This design was run with modified .lib files in place of the original ASAP7 PDK's. Gate delays, capacitances and power were changed (see the excerpt below), so these are not the results of the original ASAP7. The PDK's .lef, .gds and wire RC files are unchanged.

**src/rtl/sensor_conditioner_if.sv**
```systemverilog
// rtl/sensor_conditioner_if.sv - signal bundle between sensor probes and the conditioner
//
// Purpose: groups the raw probe/switch inputs, the error-clear request and the
// conditioned outputs of sensor_conditioner into one interface.
// Signals:
//   hh_raw, mm_raw, ll_raw  raw tank level probes (high, medium, low)
//   ua_raw, us_raw, t_raw   raw air-humidity, soil-humidity, temperature switches
//   err_clr                 request to clear the sticky level_err
//   hh, mm, ll, ua, us, t   debounced sensor values
//   level_code              0 empty, 1 low, 2 medium, 3 full
//   changed                 one-cycle pulse per debounced update edge
//   level_err               sticky probe-plausibility error
// Modports: master drives the raw side, slave is the conditioner.

interface sensor_conditioner_if;
  logic       hh_raw;
  logic       mm_raw;
  logic       ll_raw;
  logic       ua_raw;
  logic       us_raw;
  logic       t_raw;
  logic       err_clr;
  logic       hh;
  logic       mm;
  logic       ll;
  logic       ua;
  logic       us;
  logic       t;
  logic [1:0] level_code;
  logic       changed;
  logic       level_err;

  modport master (
    output hh_raw, mm_raw, ll_raw, ua_raw, us_raw, t_raw, err_clr,
    input  hh, mm, ll, ua, us, t, level_code, changed, level_err
  );

  modport slave (
    input  hh_raw, mm_raw, ll_raw, ua_raw, us_raw, t_raw, err_clr,
    output hh, mm, ll, ua, us, t, level_code, changed, level_err
  );
endinterface

```
**src/rtl/sensor_conditioner.sv**
```systemverilog
// rtl/sensor_conditioner.sv - synchronizes, debounces and classifies tank/irrigation sensors
//
// Purpose: each of six raw sensor bits passes a 2-flop synchronizer and a
// per-channel debounce counter. The three tank probes are mapped to a level
// code; implausible probe combinations hold the last valid code.
// Optional feature macro: SENSOR_PLAUSIBILITY_EN enables the implausibility
// counter and the sticky level_err flag (cleared by err_clr on a valid pattern).
// Without it level_err is tied 0 and err_clr is ignored.
// Parameters:
//   DEBOUNCE_CYCLES  consecutive mismatching cycles to accept a new level (2..255)
//   ERR_HOLD         consecutive implausible cycles to raise level_err (1..15)
// Ports:
//   clk    system clock, rising edge
//   reset  synchronous active-low reset
//   bus    sensor_conditioner_if.slave (raw inputs, err_clr, conditioned outputs)

module sensor_conditioner #(
  parameter int DEBOUNCE_CYCLES = 16,
  parameter int ERR_HOLD        = 4
) (
  input  logic                  clk,
  input  logic                  reset,
  sensor_conditioner_if.slave   bus
);

  localparam int         NCH      = 6;
  localparam logic [7:0] CNT_LAST = 8'(DEBOUNCE_CYCLES - 1);

  // Channel order: {t, us, ua, hh, mm, ll}; bits [2:0] are the level probes.
  logic [NCH-1:0]      w_raw;
  logic [NCH-1:0]      r_sync1;
  logic [NCH-1:0]      r_sync2;
  logic [NCH-1:0]      r_deb;
  logic [NCH-1:0][7:0] r_cnt;
  logic [NCH-1:0]      w_load;
  logic                r_changed;
  logic [1:0]          r_level_code;
  logic [2:0]          w_pat;
  logic                w_valid;
  logic [1:0]          w_code;

  assign w_raw = {bus.t_raw, bus.us_raw, bus.ua_raw, bus.hh_raw, bus.mm_raw, bus.ll_raw};

  // A channel loads on the edge its counter has already seen DEBOUNCE_CYCLES-1
  // mismatching cycles and the mismatch is still present.
  always_comb begin
    w_load = '0;
    for (int i = 0; i < NCH; i++) begin
      w_load[i] = (r_sync2[i] != r_deb[i]) && (r_cnt[i] == CNT_LAST);
    end
  end

  always_ff @(posedge clk) begin
    if (!reset) begin
      r_sync1   <= '0;
      r_sync2   <= '0;
      r_deb     <= '0;
      r_cnt     <= '0;
      r_changed <= 1'b0;
    end else begin
      r_sync1 <= w_raw;
      r_sync2 <= r_sync1;
      for (int i = 0; i < NCH; i++) begin
        if (r_sync2[i] == r_deb[i]) begin
          r_cnt[i] <= 8'd0;
        end else if (w_load[i]) begin
          r_deb[i] <= r_sync2[i];
          r_cnt[i] <= 8'd0;
        end else begin
          r_cnt[i] <= r_cnt[i] + 8'd1;
        end
      end
      // Follows the load edge exactly, so back-to-back updates give back-to-back pulses.
      r_changed <= |w_load;
    end
  end

  assign w_pat = r_deb[2:0];

  always_comb begin
    w_valid = 1'b1;
    w_code  = 2'd0;
    case (w_pat)
      3'b000:  w_code = 2'd0;
      3'b001:  w_code = 2'd1;
      3'b011:  w_code = 2'd2;
      3'b111:  w_code = 2'd3;
      default: w_valid = 1'b0;
    endcase
  end

  always_ff @(posedge clk) begin
    if (!reset) begin
      r_level_code <= 2'd0;
    end else if (w_valid) begin
      r_level_code <= w_code;
    end
  end

`ifdef SENSOR_PLAUSIBILITY_EN
  localparam logic [3:0] HOLD = 4'(ERR_HOLD);

  logic [3:0] r_imp_cnt;
  logic       r_level_err;

  // The flag sets on the edge the counter steps onto HOLD; while the pattern
  // stays invalid err_clr cannot clear it.
  always_ff @(posedge clk) begin
    if (!reset) begin
      r_imp_cnt   <= 4'd0;
      r_level_err <= 1'b0;
    end else if (w_valid) begin
      r_imp_cnt <= 4'd0;
      if (bus.err_clr) begin
        r_level_err <= 1'b0;
      end
    end else begin
      if (r_imp_cnt != HOLD) begin
        r_imp_cnt <= r_imp_cnt + 4'd1;
      end
      if (r_imp_cnt >= HOLD - 4'd1) begin
        r_level_err <= 1'b1;
      end
    end
  end

  assign bus.level_err = r_level_err;
`else
  logic w_unused_err_clr;
  assign w_unused_err_clr = bus.err_clr;
  assign bus.level_err    = 1'b0;
`endif

  assign bus.ll         = r_deb[0];
  assign bus.mm         = r_deb[1];
  assign bus.hh         = r_deb[2];
  assign bus.ua         = r_deb[3];
  assign bus.us         = r_deb[4];
  assign bus.t          = r_deb[5];
  assign bus.level_code = r_level_code;
  assign bus.changed    = r_changed;

endmodule

```
**src/flat_wrapper.sv**
```systemverilog
// flat-port wrapper written by rule: the top's interface ports become plain ports
module sensor_conditioner_flat 
#(
  parameter int DEBOUNCE_CYCLES = 16,
  parameter int ERR_HOLD        = 4
)
  (clk, reset, bus_hh_raw, bus_mm_raw, bus_ll_raw, bus_ua_raw, bus_us_raw, bus_t_raw, bus_err_clr, bus_hh, bus_mm, bus_ll, bus_ua, bus_us, bus_t, bus_level_code, bus_changed, bus_level_err);
  sensor_conditioner_if bus_i ();
  input  logic clk;
  input  logic reset;
  input wire logic [$bits(bus_i.hh_raw)-1:0] bus_hh_raw;
  input wire logic [$bits(bus_i.mm_raw)-1:0] bus_mm_raw;
  input wire logic [$bits(bus_i.ll_raw)-1:0] bus_ll_raw;
  input wire logic [$bits(bus_i.ua_raw)-1:0] bus_ua_raw;
  input wire logic [$bits(bus_i.us_raw)-1:0] bus_us_raw;
  input wire logic [$bits(bus_i.t_raw)-1:0] bus_t_raw;
  input wire logic [$bits(bus_i.err_clr)-1:0] bus_err_clr;
  output wire logic [$bits(bus_i.hh)-1:0] bus_hh;
  output wire logic [$bits(bus_i.mm)-1:0] bus_mm;
  output wire logic [$bits(bus_i.ll)-1:0] bus_ll;
  output wire logic [$bits(bus_i.ua)-1:0] bus_ua;
  output wire logic [$bits(bus_i.us)-1:0] bus_us;
  output wire logic [$bits(bus_i.t)-1:0] bus_t;
  output wire logic [$bits(bus_i.level_code)-1:0] bus_level_code;
  output wire logic [$bits(bus_i.changed)-1:0] bus_changed;
  output wire logic [$bits(bus_i.level_err)-1:0] bus_level_err;
  assign bus_i.hh_raw = bus_hh_raw;
  assign bus_i.mm_raw = bus_mm_raw;
  assign bus_i.ll_raw = bus_ll_raw;
  assign bus_i.ua_raw = bus_ua_raw;
  assign bus_i.us_raw = bus_us_raw;
  assign bus_i.t_raw = bus_t_raw;
  assign bus_i.err_clr = bus_err_clr;
  assign bus_hh = bus_i.hh;
  assign bus_mm = bus_i.mm;
  assign bus_ll = bus_i.ll;
  assign bus_ua = bus_i.ua;
  assign bus_us = bus_i.us;
  assign bus_t = bus_i.t;
  assign bus_level_code = bus_i.level_code;
  assign bus_changed = bus_i.changed;
  assign bus_level_err = bus_i.level_err;
  sensor_conditioner #(.DEBOUNCE_CYCLES(DEBOUNCE_CYCLES), .ERR_HOLD(ERR_HOLD)) u_core (.clk(clk), .reset(reset), .bus(bus_i));
endmodule
```
**config.mk**
```make
export PLATFORM = asap7
export DESIGN_NAME = sensor_conditioner_flat
export DESIGN_NICKNAME = d
export VERILOG_FILES = /design/src/rtl/sensor_conditioner_if.sv /design/src/rtl/sensor_conditioner.sv /design/src/flat_wrapper.sv
export SDC_FILE = /design/constraint.sdc
export NUM_CORES = 1
export LEC_CHECK = 0
export ABC_AREA = 1
export BUFFER_PORTS_ARGS = -buffer_cell BUFx3_ASAP7_75t_R
export CORE_MARGIN = 0.75
export CORE_UTILIZATION = 51
export CORNER = TC
export CTS_BUF_LIST = BUFx4_ASAP7_75t_R
export DETAILED_ROUTE_END_ITERATION = 10
export PLACE_DENSITY_LB_ADDON = 0.15
export SYNTH_ARGS = -nofsm -noshare
export SYNTH_HDL_FRONTEND = slang
export SYNTH_SLANG_ARGS = --single-unit
export TC_NLDM_LIB_FILES = /design/modified/asap7sc7p5t_AO_RVT_TT_nldm_211120.lib /design/modified/asap7sc7p5t_INVBUF_RVT_TT_nldm_220122.lib /design/modified/asap7sc7p5t_OA_RVT_TT_nldm_211120.lib /design/modified/asap7sc7p5t_SIMPLE_RVT_TT_nldm_211120.lib /design/modified/asap7sc7p5t_SEQ_RVT_TT_nldm_220123.lib
```
**constraint.sdc**
```tcl
# times in ps, capacitances in fF
create_clock -name clk -period 260 [get_ports clk]
set_clock_uncertainty 10 [all_clocks]
set_input_delay 78 -clock clk [delete_from_list [all_inputs] [get_ports clk]]
set_output_delay 78 -clock clk [all_outputs]
set_load 2 [all_outputs]
```
**asap7_excerpts/config.mk**
```make
# Excerpt of asap7/config.mk
# The design's config.mk overrides what is set with ?=.
export DONT_USE_CELLS          = *x1p*_ASAP7* *xp*_ASAP7*
export DONT_USE_CELLS          += SDF* ICG*
export IO_PLACER_H             ?= M4
export IO_PLACER_V             ?= M5
export PLACE_DENSITY ?= 0.60
export MIN_ROUTING_LAYER       ?= M2
export MIN_CLK_ROUTING_LAYER   ?= M4
export MAX_ROUTING_LAYER       ?= M7
```
**asap7_excerpts/tech.lef**
```lef
# Excerpt of asap7/lef/asap7_tech_1x_201209.lef
LAYER M2
  TYPE ROUTING ;
  DIRECTION HORIZONTAL ;
  WIDTH 0.018 ;
  PITCH 0.045 0.036 ;
END M2
LAYER M3
  TYPE ROUTING ;
  DIRECTION VERTICAL ;
  PITCH 0.036 ;
  WIDTH 0.018 ;
END M3
LAYER M4
  TYPE ROUTING ;
  DIRECTION HORIZONTAL ;
  PITCH 0.048 ;
  WIDTH 0.024 ;
END M4
LAYER M5
  TYPE ROUTING ;
  DIRECTION VERTICAL ;
  PITCH 0.048 ;
  WIDTH 0.024 ;
END M5
LAYER M6
  TYPE ROUTING ;
  DIRECTION HORIZONTAL ;
  PITCH 0.064 ;
  WIDTH 0.032 ;
END M6
LAYER M7
  TYPE ROUTING ;
  DIRECTION VERTICAL ;
  PITCH 0.064 ;
  WIDTH 0.032 ;
  TYPE ROUTING ;
  DIRECTION VERTICAL ;
END M7
# Excerpt of asap7/lef/asap7sc7p5t_28_R_1x_220121a.lef
SITE asap7sc7p5t
  CLASS CORE ;
  SIZE 0.054 BY 0.270 ;
END asap7sc7p5t
```
**asap7_excerpts/setRC.tcl**
```tcl
# Excerpt of asap7/setRC.tcl
# kohm/um and fF/um, for estimates until the routed wires are extracted.
set_layer_rc -layer M2 -resistance 4.62311E-02 -capacitance 1.84542E-01
set_layer_rc -layer M3 -resistance 3.63251E-02 -capacitance 1.53955E-01
set_layer_rc -layer M4 -resistance 2.03083E-02 -capacitance 1.89434E-01
set_layer_rc -layer M5 -resistance 1.93005E-02 -capacitance 1.71593E-01
set_layer_rc -layer M6 -resistance 1.18619E-02 -capacitance 1.76146E-01
set_layer_rc -layer M7 -resistance 1.25311E-02 -capacitance 1.47030E-01
set_wire_rc -signal -resistance 3.23151E-02 -capacitance 1.73323E-01
set_wire_rc -clock -resistance 5.13971E-02 -capacitance 1.44549E-01
```
**asap7_excerpts/modified/cells.lib**
```liberty
/* Modified .lib (not the original ASAP7 values) */
/* Excerpt of the modified library that the flow read. Cells: for some kinds of gate, the type with
   the most instances after synthesis of the first run. Some cells of the worst setup path after
   layout of the first run are included. Delay tables are given for some arcs of that path, cut to
   the rows and columns near its slews and loads. Further tables are examples, with their first few
   index points only. Units and nominal conditions, the same in each file, are given once. Other
   cells, attributes and tables are omitted. */
/* /design/modified/asap7sc7p5t_AO_RVT_TT_nldm_211120.lib (modified) */
library (asap7sc7p5t_AO_RVT_TT_nldm_211120) {
  delay_model : table_lookup;
  capacitive_load_unit (1,ff);
  leakage_power_unit : "1pW";
  time_unit : "1ps";
  voltage_unit : "1V";
  nom_voltage : 0.7;
  lu_table_template (delay_template_7x7_x1) {
    variable_1 : input_net_transition;
    variable_2 : total_output_net_capacitance;
  }
  cell (AOI21x1_ASAP7_75t_R) {
    area : 0.11664;
    leakage_power () {
      value : 88.8713;
    }
    pin (Y) {
      direction : output;
      function : "(!A1 * !B) + (!A2 * !B)";
      timing () {
        related_pin : "A1";
        timing_sense : negative_unate;
        timing_type : combinational;
        cell_rise (delay_template_7x7_x1) {
          index_1 ("5, 10");
          index_2 ("0.36, 0.72, 1.44");
          values ( \
            "8.79967, 10.4453, 13.6074", \
            "10.1429, 11.7729, 14.9539" \
          );
        }
      }
    }
    pin (A1) {
      direction : input;
      capacitance : 0.945642;
    }
    pin (A2) {
      direction : input;
      capacitance : 0.818796;
    }
    pin (B) {
      direction : input;
      capacitance : 0.964215;
    }
  }
}
/* /design/modified/asap7sc7p5t_INVBUF_RVT_TT_nldm_220122.lib (modified) */
library (asap7sc7p5t_INVBUF_RVT_TT_nldm_211120) {
  lu_table_template (delay_template_7x7_x1) {
    variable_1 : input_net_transition;
    variable_2 : total_output_net_capacitance;
  }
  power_lut_template (power_template_7x7_x1) {
    variable_1 : input_transition_time;
    variable_2 : total_output_net_capacitance;
  }
  cell (BUFx6f_ASAP7_75t_R) {
    area : 0.1458;
    leakage_power () {
      value : 433.828;
    }
    pin (Y) {
      direction : output;
      function : "A";
      timing () {
        related_pin : "A";
        timing_sense : positive_unate;
        timing_type : combinational;
        cell_rise (delay_template_7x7_x1) {
          index_1 ("5, 10, 20");
          index_2 ("2.88, 5.76");
          values ( \
            "16.0109, 18.6503", \
            "17.8977, 20.5317", \
            "21.5008, 24.1241" \
          );
        }
      }
    }
    pin (A) {
      direction : input;
      capacitance : 1.2149;
    }
  }
  cell (INVx1_ASAP7_75t_R) {
    area : 0.04374;
    leakage_power () {
      value : 52.6936;
    }
    pin (Y) {
      direction : output;
      function : "!A";
      internal_power () {
        related_pin : "A";
        rise_power (power_template_7x7_x1) {
          index_1 ("5, 10");
          index_2 ("0.72, 1.44");
          values ( \
            "0.136165, 0.139728", \
            "0.130185, 0.133547" \
          );
        }
      }
    }
    pin (A) {
      direction : input;
      capacitance : 0.626127;
    }
  }
  cell (INVx4_ASAP7_75t_R) {
    area : 0.08748;
    pin (Y) {
      direction : output;
      function : "!A";
      timing () {
        related_pin : "A";
        timing_sense : negative_unate;
        timing_type : combinational;
        cell_rise (delay_template_7x7_x1) {
          index_1 ("20, 40, 80");
          index_2 ("2.88, 5.76");
          values ( \
            "10.9188, 14.6506", \
            "14.6648, 19.8024", \
            "19.7302, 26.7714" \
          );
        }
      }
    }
    pin (A) {
      direction : input;
      capacitance : 2.35981;
    }
  }
}
/* /design/modified/asap7sc7p5t_OA_RVT_TT_nldm_211120.lib (modified) */
library (asap7sc7p5t_OA_RVT_TT_nldm_211120) {
  lu_table_template (delay_template_7x7_x1) {
    variable_1 : input_net_transition;
    variable_2 : total_output_net_capacitance;
  }
  cell (OAI21x1_ASAP7_75t_R) {
    area : 0.11664;
    leakage_power () {
      value : 107.865;
    }
    pin (Y) {
      direction : output;
      function : "(!A1 * !A2) + (!B)";
      timing () {
        related_pin : "A1";
        timing_sense : negative_unate;
        timing_type : combinational;
        cell_rise (delay_template_7x7_x1) {
          index_1 ("5, 10");
          index_2 ("0.72, 1.44, 2.88");
          values ( \
            "8.57523, 10.9406, 15.6349", \
            "9.83434, 12.2234, 16.9474" \
          );
        }
      }
    }
    pin (A1) {
      direction : input;
      capacitance : 0.823176;
    }
    pin (A2) {
      direction : input;
      capacitance : 0.704848;
    }
    pin (B) {
      direction : input;
      capacitance : 0.925511;
    }
  }
}
/* /design/modified/asap7sc7p5t_SIMPLE_RVT_TT_nldm_211120.lib (modified) */
library (asap7sc7p5t_SIMPLE_RVT_TT_nldm_211120) {
  lu_table_template (delay_template_7x7_x1) {
    variable_1 : input_net_transition;
    variable_2 : total_output_net_capacitance;
  }
  power_lut_template (power_template_7x7_x1) {
    variable_1 : input_transition_time;
    variable_2 : total_output_net_capacitance;
  }
  cell (AND2x2_ASAP7_75t_R) {
    area : 0.08748;
    leakage_power () {
      value : 140.799;
    }
    pin (Y) {
      direction : output;
      function : "(A * B)";
      timing () {
        related_pin : "A";
        timing_sense : positive_unate;
        timing_type : combinational;
        cell_rise (delay_template_7x7_x1) {
          index_1 ("5, 10");
          index_2 ("1.44, 2.88, 5.76");
          values ( \
            "22.5648, 26.7258, 33.955", \
            "23.9714, 28.1198, 35.3769" \
          );
        }
      }
    }
    pin (A) {
      direction : input;
      capacitance : 0.454326;
    }
    pin (B) {
      direction : input;
      capacitance : 0.494743;
    }
  }
  cell (NAND2x1_ASAP7_75t_R) {
    area : 0.08748;
    leakage_power () {
      value : 69.339;
    }
    pin (Y) {
      direction : output;
      function : "(!A) + (!B)";
      timing () {
        related_pin : "A";
        timing_sense : negative_unate;
        timing_type : combinational;
        cell_rise (delay_template_7x7_x1) {
          index_1 ("5, 10, 20");
          index_2 ("0.72, 1.44, 2.88");
          values ( \
            "10.5846, 13.6081, 19.5053", \
            "12.3343, 15.4571, 21.3345", \
            "16.0657, 19.1296, 25.0799" \
          );
        }
      }
    }
    pin (A) {
      direction : input;
      capacitance : 0.980281;
    }
    pin (B) {
      direction : input;
      capacitance : 0.980428;
    }
  }
  cell (NOR2x1_ASAP7_75t_R) {
    area : 0.08748;
    leakage_power () {
      value : 68.9328;
    }
    pin (Y) {
      direction : output;
      function : "(!A * !B)";
      timing () {
        related_pin : "A";
        timing_sense : negative_unate;
        timing_type : combinational;
        cell_rise (delay_template_7x7_x1) {
          index_1 ("5, 10");
          index_2 ("0.72, 1.44");
          values ( \
            "7.31197, 9.52236", \
            "8.49657, 10.7244" \
          );
        }
      }
      internal_power () {
        related_pin : "B";
        rise_power (power_template_7x7_x1) {
          index_1 ("5, 10, 20");
          index_2 ("0.72, 1.44, 2.88");
          values ( \
            "0.209835, 0.213947, 0.216902", \
            "0.203182, 0.20951, 0.211265", \
            "0.198614, 0.201986, 0.205732" \
          );
        }
      }
    }
    pin (A) {
      direction : input;
      capacitance : 0.981333;
    }
    pin (B) {
      direction : input;
      capacitance : 0.996836;
    }
  }
  cell (TIELOx1_ASAP7_75t_R) {
    area : 0.04374;
    leakage_power () {
      value : 1.58937;
    }
    pin (L) {
      direction : output;
      function : "0";
    }
  }
  cell (XOR2x2_ASAP7_75t_R) {
    area : 0.16038;
    leakage_power () {
      value : 282.368;
    }
    pin (Y) {
      direction : output;
      function : "(A * !B) + (!A * B)";
      timing () {
        related_pin : "A";
        timing_sense : positive_unate;
        timing_type : combinational;
        when : "!B";
        cell_rise (delay_template_7x7_x1) {
          index_1 ("5, 10, 20");
          index_2 ("1.44, 2.88, 5.76");
          values ( \
            "17.022, 19.9089, 24.8565", \
            "17.9134, 20.7983, 25.7458", \
            "19.5663, 22.4377, 27.368" \
          );
        }
      }
    }
    pin (A) {
      direction : input;
      capacitance : 0.884004;
    }
    pin (B) {
      direction : input;
      capacitance : 0.93315;
    }
  }
}
/* /design/modified/asap7sc7p5t_SEQ_RVT_TT_nldm_220123.lib (modified) */
library (asap7sc7p5t_SEQ_RVT_TT_nldm_220123) {
  lu_table_template (delay_template_7x7) {
    variable_1 : input_net_transition;
    variable_2 : total_output_net_capacitance;
  }
  power_lut_template (passive_power_template_7x1) {
    variable_1 : input_transition_time;
  }
  cell (DFFHQNx1_ASAP7_75t_R) {
    area : 0.2916;
    leakage_power () {
      value : 298.658;
    }
    pin (QN) {
      direction : output;
      function : "IQN";
      timing () {
        related_pin : "CLK";
        timing_sense : non_unate;
        timing_type : rising_edge;
        cell_fall (delay_template_7x7) {
          index_1 ("20, 40");
          index_2 ("2.88, 5.76, 11.52");
          values ( \
            "73.5474, 87.8417, 111.57", \
            "80.0194, 94.3161, 118.062" \
          );
        }
      }
    }
    pin (CLK) {
      direction : input;
      capacitance : 0.41302;
      internal_power () {
        when : "(!D * !QN)";
        fall_power (passive_power_template_7x1) {
          index_1 ("5, 10, 20");
          values ( \
            "0.614006, 0.610333, 0.604021" \
          );
        }
      }
    }
    pin (D) {
      direction : input;
      capacitance : 0.486175;
    }
    ff (IQN,IQNN) {
      clocked_on : "CLK";
      next_state : "!D";
    }
  }
}
```
The following results are with the modified .lib, not the original.
# Yosys cells after proc, flatten, opt, wreduce, memory -nomap -nowiden
# Index checks and enable logic that the tools add are counted.
dict set report classes {
  add_sub_neg 6
  n_mul 0
  div_mod_pow 0
  order_cmp 0
  eq_ne 21
  shifts 0
  mux 2
  bitwise_logic 7
  n_reduce_logical 21
}
# op n
set op_table {}
lappend op_table {{$add A8 B1 Y8 const B} 6}
lappend op_table {{$eq A8 B4 Y1 const B} 6}
lappend op_table {{$reduce_or A3 Y1} 6}
lappend op_table {{$reduce_and A2 Y1} 6}
lappend op_table {{$not A1 Y1} 7}
lappend op_table {{$eq A1 B1 Y1} 6}
lappend op_table {{$logic_and A1 B1 Y1} 6}
lappend op_table {{$ne A1 B1 Y1} 6}
lappend op_table {{$pmux W2 S3} 1}
lappend op_table {{$reduce_or A6 Y1} 1}
lappend op_table {{$reduce_or A4 Y1} 1}
lappend op_table {{$eq A3 B1 Y1 const B} 1}
lappend op_table {{$eq A3 B2 Y1 const B} 1}
lappend op_table {{$eq A3 B3 Y1 const B} 1}
lappend op_table {{$logic_not A3 Y1} 1}
lappend op_table {{$mux W1} 1}
dict set report totals {
  register_bits 69
  latch_bits 0
  ram_bits 0
  rom_bits 0
  in_bits 9
  elab_cells 73
  n_memories 0
}

# Depth between registers and ports, before layout
# Gate-level depths: netlist of the first run.
dict set report depth {
  word_depth 3
  mapped_depth 8
  ltp_nobuf 8
}

# Worst setup path before layout of the first run
# OpenSTA, ideal clock, no wires.
dict set report synth_timing {
  kind {register to register}
  startpoint {reg u_core.r_deb[1]}
  endpoint {reg u_core.r_cnt[10] (netlist name)}
  setup_time_ps 14.2
  t_arrival_ps 197.1
  required_ps 235.8
  setup_slack_ps 38.7
  path_stages_with_launch 7
  path_buffers 1
  cell_sequence {DFFHQNx1 > XOR2x1 > NAND2x1 > OAI21x1 > INVx3 > OA21x2 > BUFx6f}
}
dict set report synth_via {
  elab_chain_len 3
}
# item line
set synth_rtl {}
lappend synth_rtl {{start, declared} sensor_conditioner.sv:33} ;# logic [NCH-1:0] r_deb;
lappend synth_rtl {{start signal, assigned by index} sensor_conditioner.sv:67} ;# r_deb[i] <= r_sync2[i];
lappend synth_rtl {{$ne A1 B1 Y1} sensor_conditioner.sv:49} ;# w_load[i] = (r_sync2[i] != r_deb[i]) && (r_cnt[i] == CNT_LAST);
lappend synth_rtl {{$logic_and A1 B1 Y1} sensor_conditioner.sv:49}
lappend synth_rtl {{$reduce_or A3 Y1 (no source line) *} --}
lappend synth_rtl {{end signal, assigned by index} sensor_conditioner.sv:70} ;# r_cnt[i] <= r_cnt[i] + 8'd1;
lappend synth_rtl {{end, declared} sensor_conditioner.sv:34} ;# logic [NCH-1:0][7:0] r_cnt;
# Mark *: on every way between the ends. The rest lies on a longest branch, timed or not.
# A chain may end at the register's enable or synchronous reset.

# Worst setup path in the final report of the first run
dict set report layout_timing {
  startpoint {reg u_core.r_deb[0]}
  endpoint {out bus_ll}
}
# item line
set layout_lines {}
lappend layout_lines {{end, declared} flat_wrapper.sv:20} ;# output wire logic [$bits(bus_i.ll)-1:0] bus_ll;
# No word-level cell between the ends.

# Cells and area after synthesis of the first run, for the excerpt's cell types
# cell_type n area_um2
set synth_cell_usage {}
lappend synth_cell_usage {NOR2x1 73 6.386}
lappend synth_cell_usage {DFFHQNx1 69 20.120}
lappend synth_cell_usage {INVx1 62 2.712}
lappend synth_cell_usage {NAND2x1 27 2.362}
lappend synth_cell_usage {OAI21x1 21 2.449}
lappend synth_cell_usage {AND2x2 21 1.837}
lappend synth_cell_usage {XOR2x2 8 1.283}
lappend synth_cell_usage {AOI21x1 7 0.816}
lappend synth_cell_usage {BUFx6f 6 0.875}
lappend synth_cell_usage {INVx4 1 0.087}
lappend synth_cell_usage {TIELOx1 1 0.044}
lappend synth_cell_usage {{other types (16)} 80 9.258}
lappend synth_cell_usage {{all cells} 376 48.231}

# Cell delays on the worst setup path of the routed design of the first run
# Loads are pin plus wire capacitance. Wire resistance can move a delay away from a plain table lookup.
dict set report layout_path_start {
  kind {register to output}
  launch_clk_at_ps 65.9
}
# cell_type arc edge_in_out wire_delay_in_ps input_transition_ps load_fF arc_delay_ps out_arrival_ps
set layout_path_arcs {}
lappend layout_path_arcs {DFFHQNx1 {CLK -> QN} {rise -> fall} 0.0 21.7 3.25 75.8 141.6}
lappend layout_path_arcs {INVx4 {A -> Y} {fall -> rise} 0.4 43.8 2.27 14.0 156.0}
lappend layout_path_arcs {BUFx6f {A -> Y} {rise -> rise} 0.2 15.4 2.12 19.1 175.3}
dict set report layout_capture {
  t_arrival_ps 175.5
  required_ps 172.0
  setup_slack_ps -3.5
}

The following results are with the modified .lib, not the original.
==> impl_metrics.csv, run 1 <==
group,metric,value,unit
outcome,run_status,"finished, violations left",
power,power_per_cell_area,10000,mW/mm^2
sta,finalHoldViolations,0,
sta,setup_viol,5,
finish,finalInstanceArea,52.8,um^2
grt,global_route.usage.total,0.0656,
critical_path,crit_required,172,ps
synth,synth_cell_types,27,
grt,grt_remaining_overflow,0,
route,avgRoutedWirePerCell,1.24,um
route,drc,0,
finish,final_common_cell,"NOR2x1_ASAP7_75t_R",
placed_design,place.detailed.hpwl,439,um
critical_path,worst_r2r_startpoint,"u_core.r_deb[3]$_SDFFE_PN0P_",
route,routed_via_density,5.45,
worst_hold_path,worst_hold_path.num_cells,2,
sta,worst_pin_slew,65.6,ps
clocking,clock_tree.root_cell,"BUFx4_ASAP7_75t_R",
placed_design,io_buffer_count,16,
worst_hold_path,hold_path.startpoint,"bus_ua_raw",
clocking,clkSlewWorstSetupHoldPaths,22,ps
finish,area_growth_from_synthesis_to_layout,9.40,%
synth,synthesis.yosys.warnings,1,
critical_path,worst-endpoint-arrival,176,ps
critical_path,setup.reg_to_reg.worst_slack,11,ps
grt,wire_length_of_the_first_global_routing_pass,1060,um
sta,fmax,3790,MHz
clocking,clk_latency,67,ps
sta,holdWs,18.1,ps
critical_path,timing.critical_path.to_type,"output port",
route,drt_first_iter_violations,22,
critical_path,cp_max_fo,2,
finish,fillerInstances,471,
worst_hold_path,holdCritPathClass,"primary input to flip-flop",
synth,avgSynthCellArea,0.128,um^2
sta,layout_worst_path_cycle_share,1.01,
floorplanning,floorplan.core_area,91.3,um^2
placed_design,gpl.final_weighted_congestion,0.515,
critical_path,crit_type,"flip-flop to output port",
finish,layout-drive-gt1-share,0.250,
worst_hold_path,hold-path-endpoint,"u_core.r_sync1[3]$_SDFF_PN0_",
sta,final_critical_path_setup_slack,-3.51,ps
sta,period_minus_slack,264,ps
finish,finalNetCount,412,
floorplanning,die-area,126,um^2
synth,yosysSeqAreaShare,0.417,
clocking,tritoncts_clock_tree,"built",
route,via_count,2604,
clocking,clk_path_buf_depth,2,
route,postRouteAntennaNets,0,
power,irDropWorstVdd,0.00272,V
route,firstDrtPassIters,2,
floorplanning,pin_count,19,
floorplanning,die-height,11.2,um
route,totalWireLength,595,um
finish,commonest_cells_after_routing_fill_and_taps_aside,"73 x NOR2x1_ASAP7_75t_R, 69 x DFFHQNx1_ASAP7_75t_R, 64 x INVx1_ASAP7_75t_R",
finish,antennaDiodeCount,0,
floorplanning,die_x,11.2,um
synth,synth_cells,376,
sta,setup_total_negative_slack,-9.98,ps
critical_path,r2r.worst_path.cells,9,
sta,final_number_of_max_transition_violations,0,
grt,first_global_vias,2589,
synth,synth_fp_nets,385,
placed_design,placement.cell_area,50.3,um^2
power,leakagePower,49.2,nW
run,max_cap_violations,0,
floorplanning,placementRows,35,
sta,rsz0062_at_grt,"yes",
sta,slew_headroom,0.795,
critical_path,worst_setup_path_start_kind,"flip-flop",
critical_path,endpoint_of_the_worst_slack_reg_to_reg_timing_path,"u_core.r_cnt[31]$_SDFF_PP0_",
grt,pin_count_of_the_biggest_net_entering_global_routing,13,
synth,postSynthRegisterBits,69,
clocking,tritoncts_buffer_count,9,
outcome,failed_checks,"setup timing",
clocking,cts_max_level,3,
floorplanning,floorplan.initialDensity,0.528,
synth,syn-cell-area,48.2,um^2
clocking,cts_num_sinks,69,
[what timing repair did]
item                       in CTS  in global routing
setup endpoints to repair       6                  8
hold buffers                    0                  0
resized for setup               2                  1
hold endpoints to repair        0                  0
setup buffers                   8                  4
[logic make-up after synthesis]
logic type             share of synthesized area
buffers and inverters                      0.105
XOR/XNOR                                  0.0372
AO/OA/AOI/OAI                              0.110
flip-flops                                 0.417
AND/OR/NAND/NOR                            0.330
other                                   0.000907
[metrics by stage]
stage                     worst slack (ps)   util  std cells  total power [mW]
after floorplan                       38.7      -        376             0.369
after global placement                20.8  0.551        450             0.372
after detailed placement              19.8  0.551        450             0.372
after CTS                            -5.79  0.574        474             0.533
after global routing                 -12.0  0.578        478             0.545
final                                -3.51  0.578        478             0.530
[power breakdown]
group	switching [mW]	internal, mW	leakage, nW
registers	0.00236	0.337	19.7
logic	0.0108	0.00801	28.0
clock network	0.100	0.0710	1.45
total	0.114	0.416	49.2
[routing by layer]
layer,share of wire,global-route usage,vias up,routed length (um)
M1,-,-,1179,-
M2,0.46,0.154,1356,274
M3,0.46,0.121,53,275
M4,0.052,0.0217,16,31
M5,0.024,0.0262,0,14
M6,0,0,0,0
M7,0,0,-,0
[worst max-delay path by stage]
stage / cells past startpoint / to / slack, ps / startpoint
3_3_place_gp: 6 / u_core.r_cnt[40]$_SDFF_PP0_ / 21 / reset
3_5_place_dp: 6 / u_core.r_cnt[40]$_SDFF_PP0_ / 20 / reset
4_1_cts: 2 / bus_ll / -6 / u_core.r_deb[0]$_SDFFE_PN0P_
5_1_grt: 2 / bus_ll / -12 / u_core.r_deb[0]$_SDFFE_PN0P_
6_report: 2 / bus_ll / -4 / u_core.r_deb[0]$_SDFFE_PN0P_
2_1_floorplan: 6 / u_core.r_cnt[10]$_SDFF_PP0_ / 39 / u_core.r_deb[1]$_SDFFE_PN0P_
[critical path, cell delays in order, from the launching register on]
cell,delay (ps)
DFFHQNx1_ASAP7_75t_R,76
INVx4_ASAP7_75t_R,14
BUFx6f_ASAP7_75t_R,19
[state kept, by name, summed over array words and instances (netlist names)]
name / cells
u_core.r_cnt: 48
u_core.bus.changed: 1
u_core.r_deb: 6
u_core.bus.level_code: 2
u_core.r_sync1: 6
u_core.r_sync2: 6
[final cells by class]
type,count,area [um^2],share of cell area
Tie cell,1,0.0437,0.000829
Clock inverter,7,0.379,0.00718
Clock buffer,9,0.919,0.0174
Tap cell,70,2.04,0.0387
Timing Repair Buffer,33,2.95,0.0558
Multi-Input combinational cell,218,23.0,0.436
Inverter,71,3.31,0.0627
Sequential cell,69,20.1,0.381
[cell usage after synthesis]
cell	number	area share
NOR2x1_ASAP7_75t_R	73	0.13
DFFHQNx1_ASAP7_75t_R	69	0.42
INVx1_ASAP7_75t_R	62	0.056
NAND2x1_ASAP7_75t_R	27	0.049
AND2x2_ASAP7_75t_R	21	0.038
OAI21x1_ASAP7_75t_R	21	0.051
NOR3x1_ASAP7_75t_R	16	0.053
AND3x1_ASAP7_75t_R	12	0.022
OA21x2_ASAP7_75t_R	12	0.025
NAND3x1_ASAP7_75t_R	8	0.027
XOR2x2_ASAP7_75t_R	8	0.027
AOI21x1_ASAP7_75t_R	7	0.017
BUFx3_ASAP7_75t_R	6	0.011
BUFx6f_ASAP7_75t_R	6	0.018
INVx2_ASAP7_75t_R	6	0.0073
BUFx2_ASAP7_75t_R	5	0.0076
AO21x1_ASAP7_75t_R	3	0.0054
INVx3_ASAP7_75t_R	2	0.0030
NAND2x2_ASAP7_75t_R	2	0.0060
OAI22x1_ASAP7_75t_R	2	0.0060
XOR2x1_ASAP7_75t_R	2	0.0073
AO22x1_ASAP7_75t_R	1	0.0027
INVx4_ASAP7_75t_R	1	0.0018
NOR2x2_ASAP7_75t_R	1	0.0030
OA211x2_ASAP7_75t_R	1	0.0024
TIELOx1_ASAP7_75t_R	1	0.00091
XNOR2x2_ASAP7_75t_R	1	0.0033
Note: power is estimated with default switching activity, not from simulation.
==> inputs of run 2 (changes only) <==
--- a/config.mk
+++ b/config.mk
@@ -12,8 +12,10 @@
 export CORNER = TC
 export CTS_BUF_LIST = BUFx4_ASAP7_75t_R
 export DETAILED_ROUTE_END_ITERATION = 10
+export MAX_ROUTING_LAYER = M5
 export PLACE_DENSITY_LB_ADDON = 0.15
 export SYNTH_ARGS = -nofsm -noshare
 export SYNTH_HDL_FRONTEND = slang
 export SYNTH_SLANG_ARGS = --single-unit
 export TC_NLDM_LIB_FILES = /design/modified/asap7sc7p5t_AO_RVT_TT_nldm_211120.lib /design/modified/asap7sc7p5t_INVBUF_RVT_TT_nldm_220122.lib /design/modified/asap7sc7p5t_OA_RVT_TT_nldm_211120.lib /design/modified/asap7sc7p5t_SIMPLE_RVT_TT_nldm_211120.lib /design/modified/asap7sc7p5t_SEQ_RVT_TT_nldm_220123.lib
+export TNS_END_PERCENT = 1
==> constraint.sdc (replaced) <==
# times in ps, capacitances in fF
create_clock -name clk -period 260 [get_ports clk]
set_clock_uncertainty 10 [all_clocks]
set_input_delay 13 -clock clk [delete_from_list [all_inputs] [get_ports clk]]
set_output_delay 13 -clock clk [all_outputs]
set_load 2 [all_outputs]
The following results are with the modified .lib, not the original.
==> run 2 against run 1 <==
Compared with the run above: worst setup slack better by 34 ps; highest routed layer unchanged; via count is 2.6% higher; final cell count is 1.5% higher; non-clock buffer count is 7 higher; die area stayed put; the run now ends clean.
==> impl_metrics.csv, run 2 (synthesis gave the netlist of run 1 again) <==
group,metric,value,unit
placed_design,io_buffer_count,16,
critical_path,crit_type,"flip-flop to output port",
sta,finalHoldViolations,0,
clocking,cts_max_level,3,
route,totalWireLength,594,um
sta,setup_total_negative_slack,0,ps
finish,largest_register,"u_core.r_cnt",
finish,area_growth_from_synthesis_to_layout,10.1,%
critical_path,cpMaxStageDelayCell,"DFFHQNx1_ASAP7_75t_R",
clocking,cts.repair_timing.setup_buffer_count,0,
grt,pin_count_of_the_biggest_net_entering_global_routing,16,
sta,holdWs,7.64,ps
run,max_cap_violations,0,
finish,commonest_cells_after_routing_fill_and_taps_aside,"73 x NOR2x1_ASAP7_75t_R, 69 x DFFHQNx1_ASAP7_75t_R, 62 x INVx1_ASAP7_75t_R",
critical_path,critPathMaxStageDelay,69,ps
finish,finalInstanceArea,53.1,um^2
finish,layout-drive-gt1-share,0.267,
critical_path,cp_cell_sequence,"BUFx3, INVx1, BUFx3",
floorplanning,pin_count,19,
route,firstDrtPassIters,3,
sta,layout_worst_path_cycle_share,0.884,
floorplanning,die-area,126,um^2
critical_path,path_buf_inv,3,
sta,slew_headroom,0.797,
floorplanning,die-height,11.2,um
grt,grt_remaining_overflow,0,
critical_path,cpMostUsedCell,"BUFx3_ASAP7_75t_R",
critical_path,cp_max_fo,4,
clocking,number_of_instances_resized_during_post_cts_repair,0,
clocking,clock_tree.root_cell,"BUFx4_ASAP7_75t_R",
power,p_int,0.422,mW
sta,final_number_of_max_transition_violations,0,
sta,setup_viol,0,
finish,final_common_cell,"NOR2x1_ASAP7_75t_R",
worst_hold_path,holdCritPathClass,"primary input to flip-flop",
clocking,cts_num_sinks,69,
grt,global_route.usage.total,0.0852,
power,irDropWorstVdd,0.00274,V
placed_design,placement.cell_area,50.2,um^2
critical_path,worst-endpoint-arrival,207,ps
route,drc,0,
clocking,tritoncts_clock_tree,"built",
clocking,clk_latency,68,ps
sta,worst_pin_slew,64.8,ps
power,p_total,0.543,mW
route,via_count,2671,
power,power_per_cell_area,10200,mW/mm^2
route,drt_first_iter_violations,39,
finish,antennaDiodeCount,0,
power,power.share.clock,0.331,
floorplanning,floorplan.core_area,91.3,um^2
finish,finalNetCount,419,
floorplanning,die_x,11.2,um
power,p_sw_frac,0.222,
power,p_seq_frac,0.625,
clocking,tritoncts_buffer_count,9,
power,leakagePower,47.8,nW
sta,period_minus_slack,230,ps
route,routed_via_density,5.51,
power,share_comb_of_total_power,0.043,
critical_path,cp_top_family,"flip-flops",
clocking,hold_buffers,21,
critical_path,worst_setup_path_start_kind,"flip-flop",
sta,fmax,4350,MHz
sta,rsz0062_at_grt,"no",
floorplanning,floorplan.initialDensity,0.528,
placed_design,place.detailed.hpwl,436,um
placed_design,gpl.final_weighted_congestion,0.552,
route,postRouteAntennaNets,0,
grt,first_global_vias,2616,
critical_path,crit_required,237,ps
critical_path,timing.critical_path.to_type,"output port",
outcome,run_status,"finished clean",
clocking,clk_path_buf_depth,2,
finish,largest_register_ffs,48,
floorplanning,placementRows,35,
power,power_switching,0.121,mW
route,avgRoutedWirePerCell,1.22,um
clocking,clkSlewWorstSetupHoldPaths,23,ps
grt,wire_length_of_the_first_global_routing_pass,1060,um
run 2: final timing paths:
check	from	cells after the start	endpoint	slack [ps]
max	u_core.r_deb[2]$_SDFFE_PN0P_	3	bus_hh	30
min	bus_hh_raw	5	u_core.r_sync1[2]$_SDFF_PN0_	8
max reg2reg	u_core.r_deb[0]$_SDFFE_PN0P_	8	u_core.r_cnt[7]$_SDFF_PP0_	35
min reg2reg	u_core.r_sync1[1]$_SDFF_PN0_	1	u_core.r_sync2[1]$_SDFF_PN0_	41
run 2: layout make-up:
| type | count | area (um^2) |
|---|---|---|
| Clock buffer | 9 | 0.919 |
| Timing Repair Buffer | 40 | 3.19 |
| Sequential cell | 69 | 20.1 |
| Fill cell | 483 | 38.3 |
| Tap cell | 70 | 2.04 |
| Inverter | 71 | 3.30 |
| Clock inverter | 7 | 0.467 |
| Multi-Input combinational cell | 218 | 23.0 |
| Tie cell | 1 | 0.0437 |
run 2: metrics by stage:
stage | cells | setup slack, ps | util
6_report | 485 | 30.2 | 0.581
5_1_grt | 485 | 18.9 | 0.581
4_1_cts | 485 | 27.3 | 0.581
3_5_place_dp | 448 | 30.3 | 0.549
3_3_place_gp | 448 | 32.7 | 0.549
2_1_floorplan | 376 | 38.7 | -
run 2: power by group through the flow:
stage	clock, mW	combinational (mW)	sequential [mW]
global route	0.193	0.0249	0.339
floorplan	0	0.0156	0.353
finish	0.180	0.0235	0.339
CTS	0.183	0.0235	0.339
global placement	0	0.0180	0.354
detailed placement	0	0.0180	0.354
run 2: per-layer routing:
layer / vias up / wire length (um) / track usage
M1: 1194 / - / -
M2: 1412 / 286 / 0.155
M3: 48 / 268 / 0.119
M4: 17 / 23 / 0.0217
M5: 0 / 15 / 0.0275
M6: 0 / 0 / -
M7: - / 0 / -
run 2: tightest hold or removal path: stages:
cell                delay [ps]
BUFx2_ASAP7_75t_R           16
BUFx3_ASAP7_75t_R           17
BUFx2_ASAP7_75t_R           18
AND2x2_ASAP7_75t_R          20
BUFx2_ASAP7_75t_R           19
==> inputs of run 3 (changes only) <==
--- a/config.mk
+++ b/config.mk
@@ -5,7 +5,6 @@
 export SDC_FILE = /design/constraint.sdc
 export NUM_CORES = 1
 export LEC_CHECK = 0
-export ABC_AREA = 1
 export BUFFER_PORTS_ARGS = -buffer_cell BUFx3_ASAP7_75t_R
 export CORE_MARGIN = 0.75
 export CORE_UTILIZATION = 51
==> constraint.sdc (replaced) <==
# times in ps, capacitances in fF
create_clock -name clk -period 290 [get_ports clk]
set_clock_uncertainty 10 [all_clocks]
set_input_delay 14.5 -clock clk [delete_from_list [all_inputs] [get_ports clk]]
set_output_delay 14.5 -clock clk [all_outputs]
set_load 2 [all_outputs]
The following results are with the modified .lib, not the original.
==> run 3 against run 2 <==
Compared with the run above: global-route usage barely moved; synthesized area is 13% lower; first-iteration DRC count down 49%; highest routed layer unchanged.
==> impl_metrics.csv, run 3 <==
group,metric,value,unit
finish,final_common_cell,"DFFHQNx1_ASAP7_75t_R",
sta,fmax,3680,MHz
synth,postSynthRegisterBits,69,
grt,global_route.usage.total,0.0851,
synth,yosys.area.top_type_share,0.480,
power,p_int,0.398,mW
power,p_sw_frac,0.191,
sta,worst_pin_slew,88.1,ps
critical_path,crit_type,"flip-flop to flip-flop",
power,irDropWorstVdd,0.00256,V
placed_design,gpl.final_weighted_congestion,0.573,
sta,slew_headroom,0.725,
sta,holdWs,0.0435,ps
clocking,tritoncts_buffer_count,9,
power,power.share.clock,0.342,
grt,grt_remaining_overflow,0,
synth,synthMostInstantiatedCell,"DFFHQNx1_ASAP7_75t_R",
grt,gr-max-usage-layer,"M2",
synth,syn-cell-area,41.9,um^2
finish,largest_register_ffs,48,
clocking,tritoncts_clock_tree,"built",
run,max_cap_violations,0,
finish,largest_register,"u_core.r_cnt",
critical_path,cp_cell_sequence,"OR4x1, OR4x2, AND4x2, AOI21x1",
sta,rsz0062_at_grt,"no",
clocking,cts_max_level,3,
route,via_count,2397,
floorplanning,floorplan.core_area,80.4,um^2
critical_path,worst_r2r_startpoint,"u_core.r_cnt[42]$_SDFF_PP0_",
sta,setup_viol,0,
grt,pin_count_of_the_biggest_net_entering_global_routing,31,
critical_path,critPathMaxStageDelay,70,ps
synth,synth_cells,288,
critical_path,cpMaxStageDelayCell,"DFFHQNx1_ASAP7_75t_R",
clocking,clock_tree.root_cell,"BUFx4_ASAP7_75t_R",
grt,first_global_vias,2334,
route,totalWireLength,540,um
route,avgRoutedWirePerCell,1.33,um
clocking,clkSlewWorstSetupHoldPaths,22,ps
synth,ys_top_cells_by_count,"69 x DFFHQNx1_ASAP7_75t_R, 33 x AND3x1_ASAP7_75t_R, 33 x NAND2x1_ASAP7_75t_R",
power,power_switching,0.0937,mW
floorplanning,placementRows,33,
placed_design,place.detailed.hpwl,380,um
synth,synth_cell_types,28,
worst_hold_path,holdCritPathClass,"primary input to flip-flop",
route,drc,0,
sta,period_minus_slack,272,ps
grt,grt_use_m2,0.147,
clocking,cts_num_sinks,69,
finish,commonest_cells_after_routing_fill_and_taps_aside,"69 x DFFHQNx1_ASAP7_75t_R, 33 x NAND2x1_ASAP7_75t_R, 33 x AND3x1_ASAP7_75t_R",
floorplanning,die-height,10.6,um
floorplanning,floorplan.initialDensity,0.522,
sta,final_number_of_max_transition_violations,0,
critical_path,critical_path.startpoint,"u_core.r_cnt[42]$_SDFF_PP0_",
grt,wire_length_of_the_first_global_routing_pass,946,um
power,power_per_cell_area,10200,mW/mm^2
critical_path,worst_setup_path_start_kind,"flip-flop",
sta,layout_worst_path_cycle_share,0.937,
critical_path,path_buf_inv,0,
synth,synthesis.yosys.warnings,1,
synth,synth_async_sr_flop_share,0,
finish,area_growth_from_synthesis_to_layout,15.1,%
route,drt_first_iter_violations,20,
critical_path,cp_max_fo,6,
route,postRouteAntennaNets,0,
clocking,clk_latency,67,ps
floorplanning,die-area,112,um^2
synth,synth_flop_cell,"DFFHQNx1_ASAP7_75t_R",
critical_path,timing.critical_path.to_type,"flip-flop",
synth,post_synth_main_area_contributors,"DFFHQNx1_ASAP7_75t_R 48%, XOR2x2_ASAP7_75t_R 8.4%, AND3x1_ASAP7_75t_R 6.9%",
outcome,run_status,"finished clean",
floorplanning,pin_count,19,
route,firstDrtPassIters,2,
finish,layout-drive-gt1-share,0.400,
grt,grtUsagem3,0.125,
synth,yosysTopAreaCell,"DFFHQNx1_ASAP7_75t_R",
power,leakagePower,51.2,nW
sta,setup_total_negative_slack,0,ps
critical_path,worst-endpoint-arrival,311,ps
synth,synth_fp_nets,297,
floorplanning,die_x,10.6,um
grt,grt.m4_usage,0.0208,
synth,avgSynthCellArea,0.146,um^2
worst_hold_path,hold_path.startpoint,"reset",
critical_path,cp_top_family,"simple AND/OR/NAND/NOR gates",
sta,finalHoldViolations,0,
synth,yosysSeqAreaShare,0.480,
power,p_seq_frac,0.619,
finish,finalNetCount,344,
route,routed_via_density,5.90,
finish,antennaDiodeCount,0,
critical_path,crit_required,329,ps
power,share_comb_of_total_power,0.039,
placed_design,io_buffer_count,16,
clocking,clk_path_buf_depth,2,
run 3: cell count changes after synthesis, sizes merged, moves of 12 or more:
cell	before	now
AND3	12	39
NOR2	74	9
OR3	0	12
OR4	0	16
NOR3	16	1
OAI21	21	9
XOR2	10	22
INV	71	17
run 3: repair_timing:
| item | CTS | global route |
|---|---|---|
| hold buffers | 19 | 0 |
| hold endpoints to repair | 23 | 0 |
| resized for setup | 0 | 0 |
| setup buffers | 0 | 0 |
| endpoints found under the setup margin | 0 | 0 |
run 3: layout make-up:
class | count | area (um^2)
Fill cell | 414 | 32.1
Tap cell | 66 | 1.92
Sequential cell | 69 | 20.1
Clock buffer | 13 | 1.33
Inverter | 17 | 0.744
Multi-Input combinational cell | 189 | 20.0
Timing Repair Buffer | 48 | 3.92
Clock inverter | 3 | 0.146
Tie cell | 1 | 0.0437
run 3: power groups by stage:
stage | Clock, mW | Combinational [mW] | Sequential, mW
CTS | 0.170 | 0.0195 | 0.304
detailed placement | 0 | 0.0151 | 0.317
finish | 0.168 | 0.0194 | 0.304
floorplan | 0 | 0.0108 | 0.317
global route | 0.180 | 0.0205 | 0.304
global placement | 0 | 0.0150 | 0.317
run 3: final timing paths:
check | slack [ps] | depth (start not counted) | to
max reg2reg | 18 | 4 | u_core.bus.changed$_SDFF_PN0_
min reg2reg | 42 | 1 | u_core.r_sync2[0]$_SDFF_PN0_
min | 0.04 | 3 | u_core.r_cnt[9]$_SDFF_PP0_
max | 18 | 4 | u_core.bus.changed$_SDFF_PN0_
run 3: metrics by stage:
step	power, mW	cells	setup WS (ps)	utilization	cell area [um^2]
after floorplan	0.328	288	16.2	-	41.9
after global placement	0.332	371	21.0	0.565	45.4
after detailed placement	0.332	371	17.9	0.565	45.4
after CTS	0.494	406	16.0	0.601	48.3
after global routing	0.505	406	8.85	0.601	48.3
final	0.492	406	18.2	0.601	48.3
run 3: layer usage:
| layer | vias to the layer above | wire, um |
|---|---|---|
| M7 | - | 0 |
| M6 | 0 | 0 |
| M5 | 0 | 16 |
| M4 | 23 | 23 |
| M3 | 56 | 255 |
| M2 | 1267 | 245 |
| M1 | 1051 | - |
run 3: kinds of logic after synthesis:
logic type,Yosys count,share of synthesized area
AO/OA/AOI/OAI,22,0.0605
XOR/XNOR,27,0.103
buffers and inverters,29,0.0414
other,1,0.00104
AND/OR/NAND/NOR,140,0.314
flip-flops,69,0.480
run 3: tightest hold or removal path, cell delays in order:
cell and delay, ps:
BUFx2_ASAP7_75t_R 16, BUFx3_ASAP7_75t_R 34, AND3x1_ASAP7_75t_R 27
